`src/rtl/seg_page_scheduler.sv`:
```
// Round-robin pager for a two-digit 7-segment display shared by N_SRC requesters.
// Supports urgent preemption, manual advance and a blank gap between pages. Outputs are registered and active-low.
module seg_page_scheduler #(
  parameter int N_SRC        = 4,
  parameter int HOLD_CYCLES  = 50000000,
  parameter int BLANK_CYCLES = 5000000,
  parameter int CNT_W        = 26
) (
  input  logic                 i_clock,
  input  logic                 i_reset,
  input  logic                 i_enable,
  input  logic [8*N_SRC-1:0]   i_value,
  input  logic [N_SRC-1:0]     i_valid,
  input  logic [N_SRC-1:0]     i_urgent,
  input  logic                 i_next,
  output logic [15:0]          o_SEG,
  output logic [1:0]           o_page,
  output logic                 o_urgent
);

  typedef enum logic [1:0] {IDLE, SHOW, BLANK, URGENT} state_t;

  typedef struct packed {
    logic       found;
    logic [1:0] idx;
  } pick_t;

  localparam logic [CNT_W-1:0] HOLD_LAST  = CNT_W'(HOLD_CYCLES - 1);
  localparam logic [CNT_W-1:0] BLANK_LAST = CNT_W'(BLANK_CYCLES - 1);
  localparam logic [6:0]       DASH       = 7'b0111111;

  state_t           state, state_nxt;
  logic [1:0]       page, page_nxt;
  logic [CNT_W-1:0] cnt, cnt_nxt;
  logic [15:0]      seg_nxt;
  logic [7:0]       cur_value;
  logic             cur_valid;
  pick_t            adv_pick, blk_pick, low_pick, urg_pick;

  function automatic logic [1:0] wrap_inc(input logic [1:0] p);
    logic [2:0] s;
    s = {1'b0, p} + 3'd1;
    if (s >= 3'(N_SRC)) s = 3'd0;
    return s[1:0];
  endfunction

  // Rotate the mask so that 'start' lands on bit 0, then take the lowest set bit.
  function automatic pick_t first_from(input logic [N_SRC-1:0] mask, input logic [1:0] start);
    logic [2*N_SRC-1:0] dbl;
    logic [N_SRC-1:0]   rot;
    logic [1:0]         off;
    logic [2:0]         sum;
    pick_t              r;
    dbl     = {mask, mask};
    rot     = N_SRC'(dbl >> start);
    off     = 2'd0;
    r.found = 1'b0;
    for (int j = N_SRC - 1; j >= 0; j--) begin
      if (rot[j]) begin
        r.found = 1'b1;
        off     = 2'(j);
      end
    end
    sum = {1'b0, start} + {1'b0, off};
    if (sum >= 3'(N_SRC)) sum = sum - 3'(N_SRC);
    r.idx = sum[1:0];
    return r;
  endfunction

  function automatic logic [6:0] seg7(input logic [3:0] d);
    case (d)
      4'd0:    return 7'b1000000;
      4'd1:    return 7'b1111001;
      4'd2:    return 7'b0100100;
      4'd3:    return 7'b0110000;
      4'd4:    return 7'b0011001;
      4'd5:    return 7'b0010010;
      4'd6:    return 7'b0000010;
      4'd7:    return 7'b1111000;
      4'd8:    return 7'b0000000;
      4'd9:    return 7'b0010000;
      default: return 7'b1111111;
    endcase
  endfunction

  function automatic logic [15:0] page_word(input logic [7:0] v, input logic [1:0] p);
    logic [7:0] tens, units;
    tens  = v / 8'd10;
    units = v - tens * 8'd10;
    if (v > 8'd99) return {~p[1], DASH, ~p[0], DASH};
    return {~p[1], seg7(tens[3:0]), ~p[0], seg7(units[3:0])};
  endfunction

  assign cur_value = 8'(i_value >> {page, 3'b000});
  assign cur_valid = |(i_valid & (N_SRC'(1) << page));
  assign adv_pick  = first_from(i_valid, wrap_inc(page));
  assign blk_pick  = first_from(i_valid, page);
  assign low_pick  = first_from(i_valid, 2'd0);
  assign urg_pick  = first_from(i_urgent, 2'd0);

  // NOTE: every signal driven here gets a default first so no path can infer a latch.
  always_comb begin
    state_nxt = state;
    page_nxt  = page;
    cnt_nxt   = cnt;
    if (!i_enable) begin
      state_nxt = IDLE;
      cnt_nxt   = '0;
    end else if (urg_pick.found) begin
      state_nxt = URGENT;
      page_nxt  = urg_pick.idx;
      cnt_nxt   = '0;
    end else begin
      case (state)
        IDLE: begin
          cnt_nxt = '0;
          if (low_pick.found) begin
            state_nxt = SHOW;
            page_nxt  = low_pick.idx;
          end
        end
        SHOW: begin
          cnt_nxt = cnt + CNT_W'(1);
          if (!low_pick.found) begin
            state_nxt = IDLE;
            cnt_nxt   = '0;
          end else if (!cur_valid) begin
            state_nxt = BLANK;
            page_nxt  = adv_pick.idx;
            cnt_nxt   = '0;
          end else if (cnt == HOLD_LAST || i_next) begin
            // A lone valid page restarts its hold without a blank gap.
            cnt_nxt = '0;
            if (adv_pick.idx != page) begin
              state_nxt = BLANK;
              page_nxt  = adv_pick.idx;
            end
          end
        end
        BLANK: begin
          cnt_nxt = cnt + CNT_W'(1);
          if (cnt == BLANK_LAST) begin
            cnt_nxt   = '0;
            state_nxt = blk_pick.found ? SHOW : IDLE;
            if (blk_pick.found) page_nxt = blk_pick.idx;
          end
        end
        URGENT: begin
          state_nxt = BLANK;
          cnt_nxt   = '0;
          if (adv_pick.found) page_nxt = adv_pick.idx;
        end
        default: state_nxt = IDLE;
      endcase
    end
  end

  always_comb begin
    seg_nxt = 16'hFFFF;
    if (i_enable) begin
      case (state)
        SHOW, URGENT: seg_nxt = page_word(cur_value, page);
        IDLE:         if (!low_pick.found) seg_nxt = 16'hBFBF;
        default:      seg_nxt = 16'hFFFF;
      endcase
    end
  end

  // NOTE: sequential state uses non-blocking assignments so all registers update together.
  always_ff @(posedge i_clock) begin
    if (i_reset) begin
      state    <= IDLE;
      page     <= 2'd0;
      cnt      <= '0;
      o_SEG    <= 16'hFFFF;
      o_page   <= 2'd0;
      o_urgent <= 1'b0;
    end else begin
      state    <= state_nxt;
      page     <= page_nxt;
      cnt      <= cnt_nxt;
      o_SEG    <= seg_nxt;
      o_page   <= page;
      o_urgent <= (state == URGENT);
    end
  end

endmodule

```
`config.mk`:
```
export PLATFORM = asap7
export DESIGN_NAME = seg_page_scheduler
export DESIGN_NICKNAME = d
export VERILOG_FILES = /design/src/rtl/seg_page_scheduler.sv
export SDC_FILE = /design/constraint.sdc
export NUM_CORES = 1
export LEC_CHECK = 0
export BUFFER_PORTS_ARGS = -buffer_cell BUFx2_ASAP7_75t_R
export CORE_UTILIZATION = 59
export CORNER = BC
export CTS_CLUSTER_DIAMETER = 8
export DETAILED_ROUTE_END_ITERATION = 10
export PLACE_DENSITY = 0.84
export SLEW_MARGIN = 10
export SYNTH_ARGS = -nofsm -noshare
export SYNTH_HDL_FRONTEND = slang
export SYNTH_SLANG_ARGS = --single-unit
export TNS_END_PERCENT = 50
```
`constraint.sdc`:
```
# times in ps, capacitances in fF
create_clock -name i_clock -period 970 [get_ports i_clock]
set_input_delay 291 -clock i_clock [delete_from_list [all_inputs] [get_ports i_clock]]
set_output_delay 291 -clock i_clock [all_outputs]
set_load 1 [all_outputs]
```
==> run_results.csv, run 1 <==
group,metric,value,unit
yosys,yosys_warnings,1,
critical_path,crit_slowest_cell,"FAx1",
die,chipWidth,11.69,µm
route,final_antenna_net_count,0,
yosys,yosysTopAreaCell,"DFFHQNx1",
placed_design,place.gp.congestion,0.5454,
yosys,async_flop_share,0,%
yosys,yosys.area.top_type_share,25.80,%
power_and_ir_drop,powerDensity,3178,nW/µm²
yosys,synthCells,467,
timing,rsz0062_at_grt,"false",
timing,finalSetupViolations,0,
route,drc_errors,0,
critical_path,end_kind,"flip-flop",
route,wl_per_cell,1.720,µm
worst_hold_path,hold_depth,2,
run_status,status,"completed",
timing,relSlewSlack,33.33,%
die,die_area,136.6,µm²
layout,nets,557,
clocking,cts_sinks,49,
job,drv_cap,0,
timing,skew,4.564,ps
route,dr.pass1.iters,4,
clocking,cts_root_buffer,"BUFx2",
clocking,clk_latency,42,ps
yosys,syn_nets,512,
route,viasPerCell,7.261,
yosys,seq_area_frac_synth,25.80,%
clocking,cts_tree,"done",
critical_path,cp_max_fo,13,
placed_design,dp_hpwl,789.1,µm
route,vias,4226,
placed_design,port_buffers,62,
yosys,synthDistinctLibCells,42,
route,wl_m4,111,µm
route,wirelength,1001,µm
timing,fin_crit,653.5,ps
timing,holdWs,46.34,ps
critical_path,critPathKind,"input pin to flip-flop",
timing,slew_violations,0,
power_and_ir_drop,max-vdd-ir-drop,0.001165,V
die,io_pins,63,
critical_path,r2r-end,"o_SEG[6]$_SDFF_PP1_",
route,dr_wl_m3,467,µm
die,row_count,35,
layout,fin_area,60.73,µm²
global_routing,track_usage,8.913,%
yosys,synth_area,55.38,µm²
critical_path,rr_startpoint,"page[1]$_SDFFE_PP0P_",
critical_path,reg2reg_depth,13,
timing,worstMarginPinSlew,213.3,ps
worst_hold_path,holdPathEnd,"cnt[4]$_SDFF_PP0_",
critical_path,critPathBufInv,1,
yosys,syn_avg_cell_area,0.1186,µm²
layout,num_antenna_cells,0,
timing,hold_viol_final,0,
global_routing,grt_pass1_wl,1664,µm
die,start_util,60.96,%
global_routing,first_global_vias,3813,
worst_hold_path,hold_path_startpoint,"cnt[4]$_SDFF_PP0_",
global_routing,grt_max_degree,39,
timing,max_freq,1530,MHz
clocking,numCtsBuffers,5,
critical_path,crit_path_start,"i_value[5]",
worst_hold_path,min-delay-path-class,"flip-flop to flip-flop",
critical_path,reg2reg_setup_slack,320,ps
clocking,post_cts_resized,0,
clocking,hold_buffers,0,
critical_path,arrival,685,ps
critical_path,slowest_delay,92,ps
power_and_ir_drop,power.leakage,0.03861,µW
die,dieHeight,11.69,µm
yosys,ys_ff_latch,49,
clocking,postCtsSetupBuffers,0,
clocking,clockBufferDepth,2,
clocking,clk_pin_slew,33,ps
critical_path,critPathTopFamily,"compound AO/OA/AOI/OAI gates",
critical_path,critPathLaunchType,"input pin",
route,drt-m2-wl,395,µm
die,placeableCoreArea,90.83,µm²
layout,syn_to_final_growth,9.663,%
timing,finalSetupTns,0,ps
yosys,synth-main-ff-cell,"DFFHQNx1",
critical_path,required,1002,ps
clocking,htree_num_levels,2,
yosys,synth_area_leaders,"DFFHQNx1 (26%), NAND2x1 (5.5%), OA211x2 (5.3%)",
critical_path,crit_chain,"BUFx2, AND2x2, AOI211x1, OA211x2, OA211x2, OA33x2, NOR2x1, OA31x2, OR2x2, FAx1, OR2x2, AO21x1, OAI21x1, AO31x2",
timing,post-route-period-util,67.37,%
placed_design,place_area,60.17,µm²
global_routing,grt_overflow,0,
route,dr.first_iter.drc_count,128,
layout,drive_gt1_share,40.43,%
-- cell type report --
type	count	area [µm²]
inverter	59	2.595
clock inverter	2	0.1895
fill	508	30.11
timing repair buffer	62	4.520
tap	70	2.041
sequential	49	14.29
clock buffer	5	0.3645
multi-input combinational	335	36.73
-- registers in the layout (all words and copies together), names as in the netlist --
name and cells:
cnt 26, o_SEG 16, o_page 2, page 2, state 2, o_urgent 1
-- tightest hold or removal path, cell delays in order, from the launching register on --
cell      delay [ps]
DFFHQNx1          42
NAND2x1            7
AND3x1            11
-- where the power goes --
group / switching, µW / total, µW / internal [µW]
Clock: 24.7 / 33.4 / 8.73
Combinational: 42.1 / 80.0 / 37.8
Sequential: 2.38 / 79.5 / 77.2
Total: 69.2 / 193 / 124
-- per-layer routing --
| layer | GRT usage (%) | up-vias | share of wire [%] |
|---|---|---|---|
| M2 | 22.08 | 2235 | 39 |
| M6 | 0 | 0 | 0 |
| M5 | 1.959 | 0 | 2.6 |
| M3 | 16.74 | 231 | 47 |
| M1 | - | 1733 | - |
| M4 | 2.631 | 27 | 11 |
| M7 | 0 | - | 0 |
-- Yosys cell counts (all sizes together) (9+ instances only) --
library cell	instances
AND2	33
AND3	25
AND4	17
AO21	29
AO211	11
AOI211	9
BUF	24
DFFHQN	49
INV	59
NAND2	35
NOR2	18
OA21	18
OA211	25
OAI21	17
OR2	19
OR3	22
OR4	13
-- metrics by stage --
step	setup slack, ps	util (%)	instances	power, µW
6_report	316.5	66.85	582	193.0
4_1_cts	320.0	66.85	582	193.1
5_1_grt	296.2	66.85	582	199.4
2_1_floorplan	346.9	-	467	152.9
3_5_place_dp	273.7	66.24	575	161.9
3_3_place_gp	285.1	66.24	575	160.4
-- layout by cell type (no fill, tap or decap), drive strengths merged --
cell type	Yosys	final
BUF	24	67
INV	59	61
DFFHQN	49	49
NAND2	35	35
AND2	33	33
AO21	29	29
OA211	25	25
AND3	25	25
OR3	22	22
OR2	19	19
NOR2	18	18
OA21	18	18
OAI21	17	17
AND4	17	17
OR4	13	13
AO211	11	11
AOI211	9	9
XOR2	6	6
XNOR2	6	6
AOI21	5	5
AO32	4	4
OR5	4	4
OA31	3	3
MAJ	3	3
AO221	3	3
OA33	2	2
NOR3	1	1
AO22	1	1
OA22	1	1
AND5	1	1
AO31	1	1
AOI22	1	1
OAI22	1	1
FA	1	1
-- how the worst max path moves through the flow --
stage	slack [ps]	to	cells past startpoint
after floorplan	347	o_SEG[6]$_SDFF_PP1_	15
after global placement	285	o_SEG[6]$_SDFF_PP1_	14
after detailed placement	274	o_SEG[6]$_SDFF_PP1_	14
after CTS	320	o_SEG[6]$_SDFF_PP1_	14
after global routing	296	o_SEG[6]$_SDFF_PP1_	13
final	317	o_SEG[6]$_SDFF_PP1_	14
-- cell families after synthesis --
logic type | after synthesis | share of synthesized area [%]
AND/OR/NAND/NOR | 188 | 31.67
XOR/XNOR | 12 | 3.502
flip-flops | 49 | 25.80
buffers and inverters | 83 | 7.873
AO/OA/AOI/OAI | 131 | 30.07
adder cells (fa/ha/maj) | 4 | 1.080
Power figures use the tool's default switching activity.
==> run 2: changes to the inputs <==
CORE_UTILIZATION = 58   (was 59)
PLACE_DENSITY = 0.83   (was 0.84)
clock period = 650 ps   (was 970 ps; I/O delays follow)
==> run 2 against run 1 <==
  * Power increased by 53%
  * Routed wire length increased by 1.1%
  * Final cell count increased by 0.69%
  * Critical path depth increased by 1
  * Clock skew increased by 0.81 ps
  * Sequential power increased by 47%
  * Worst hold slack improved by 0.29 ps
  * Clock power increased by 70%
  * Setup slack got worse by 160 ps
  * Sequential cell count unchanged
  * Critical endpoint unchanged
  * Largest power group unchanged
==> run_results.csv, run 2 (synthesis gave the netlist of run 1 again) <==
group,metric,value,unit
run_status,status,"completed",
layout,nets,560,
route,dr.first_iter.drc_count,127,
clocking,clockBufferDepth,2,
layout,largest_reg_flops,26,
global_routing,first_global_vias,3925,
timing,skew,5.376,ps
route,wl_m4,108,µm
placed_design,dp_hpwl,804.1,µm
clocking,cts_root_buffer,"BUFx2",
clocking,postCtsSetupBuffers,0,
layout,final_common_cell,"BUFx2",
die,io_pins,63,
layout,layout_common_cells,"BUFx2 (67), INVx1 (58), DFFHQNx1 (49)",
global_routing,grt_max_degree,38,
clocking,hold_buffers,0,
placed_design,place.gp.congestion,0.5620,
clocking,cts_sinks,49,
timing,finalSetupTns,0,ps
placed_design,port_buffers,62,
layout,fin_util,66.76,%
worst_hold_path,min-delay-path-class,"flip-flop to flip-flop",
clocking,numCtsBuffers,5,
route,wirelength,1012,µm
timing,worstMarginPinSlew,141.9,ps
layout,top_register,"cnt",
critical_path,cp_max_fo,13,
timing,hold_viol_final,0,
global_routing,grt_pass1_wl,1685,µm
timing,slew_violations,0,
critical_path,arrival,530,ps
clocking,clk_pin_slew,38,ps
layout,largestRegisters,"cnt: 26 flops, o_SEG: 16 flops",
route,vias,4247,
layout,num_antenna_cells,0,
route,dr.pass1.iters,4,
job,drv_cap,0,
global_routing,grt_overflow,0,
clocking,post_cts_resized,0,
global_routing,track_usage,8.986,%
power_and_ir_drop,powerDensity,4822,nW/µm²
layout,multiInputGateArea,36.73,µm²
layout,regArea,14.29,µm²
clocking,cts_tree,"done",
route,final_antenna_net_count,0,
die,placeableCoreArea,91.85,µm²
power_and_ir_drop,max-vdd-ir-drop,0.001706,V
timing,finalSetupViolations,0,
layout,finalNonFillerCells,586,
route,viasPerCell,7.247,
layout,drive_gt1_share,40.89,%
route,dr_wl_m3,487,µm
timing,max_freq,2017,MHz
die,die_area,138.6,µm²
critical_path,required,684,ps
timing,relSlewSlack,55.66,%
die,row_count,35,
die,dieHeight,11.77,µm
critical_path,end_kind,"flip-flop",
route,drt-m2-wl,386,µm
critical_path,critPathKind,"input pin to flip-flop",
timing,fin_crit,495.7,ps
layout,syn_to_final_growth,10.74,%
die,chipWidth,11.77,µm
critical_path,critPathLaunchType,"input pin",
clocking,htree_num_levels,2,
timing,post-route-period-util,76.26,%
route,wl_per_cell,1.727,µm
power_and_ir_drop,power.leakage,0.03904,µW
route,drc_errors,0,
die,start_util,60.29,%
route,routed.top_layer,"M5",
placed_design,dp.cells,578,
timing,rsz0062_at_grt,"false",
clocking,clk_latency,45,ps
layout,fillers,483,
run 2: layout make-up:
cell class | instances | area share, %
well taps | 70 | 3.329
flip-flops and latches | 49 | 23.30
clock buffers | 5 | 0.5944
repair buffers | 65 | 7.798
multi-input cells | 335 | 59.89
clock inverters | 3 | 0.8559
inverters | 59 | 4.232
run 2: where the power goes:
part | switching, µW | internal (µW)
Combinational | 65.0 | 57.3
Clock | 41.6 | 15.1
Sequential | 1.41 | 115
Total | 108 | 188
run 2: final timing paths:
path	start	endpoint	slack (ps)	cells past startpoint
worst min-delay path	cnt[4]$_SDFF_PP0_	cnt[4]$_SDFF_PP0_	47	2
worst min register to register	cnt[4]$_SDFF_PP0_	cnt[4]$_SDFF_PP0_	47	2
worst max register to register	page[1]$_SDFFE_PP0P_	o_SEG[6]$_SDFF_PP1_	198	14
worst max-delay path	i_value[7]	o_SEG[6]$_SDFF_PP1_	154	15
run 2: metrics by stage:
step	area (µm²)	power [µW]	worst slack (ps)	hold WS [ps]
finish	61.32	295.7	154.3	46.63
global route	61.32	305.3	147.4	49.86
CTS	61.32	296.1	158.1	46.88
detailed placement	60.43	242.6	107.8	44.94
global placement	60.43	240.7	114.1	44.56
floorplan	55.37	228.1	122.9	43.51
run 2: worst max-delay path, stage by stage:
cell and delay [ps]:
BUFx2 11, AND2x2 13, AO211x2 21, OA211x2 43
OA211x2 36, OA33x2 35, NOR2x1 14, OA31x2 31
OR2x2 19, FAx1 28, BUFx3 22, OR2x2 19
AO21x1 18, OAI21x1 7, AO31x2 16
run 2: metal layers:
metal  vias up  GRT usage (%)
M7           -              0
M6           0              0
M5           0          1.785
M4          33          2.952
M3         246          18.23
M2        2229          20.61
M1        1739              -
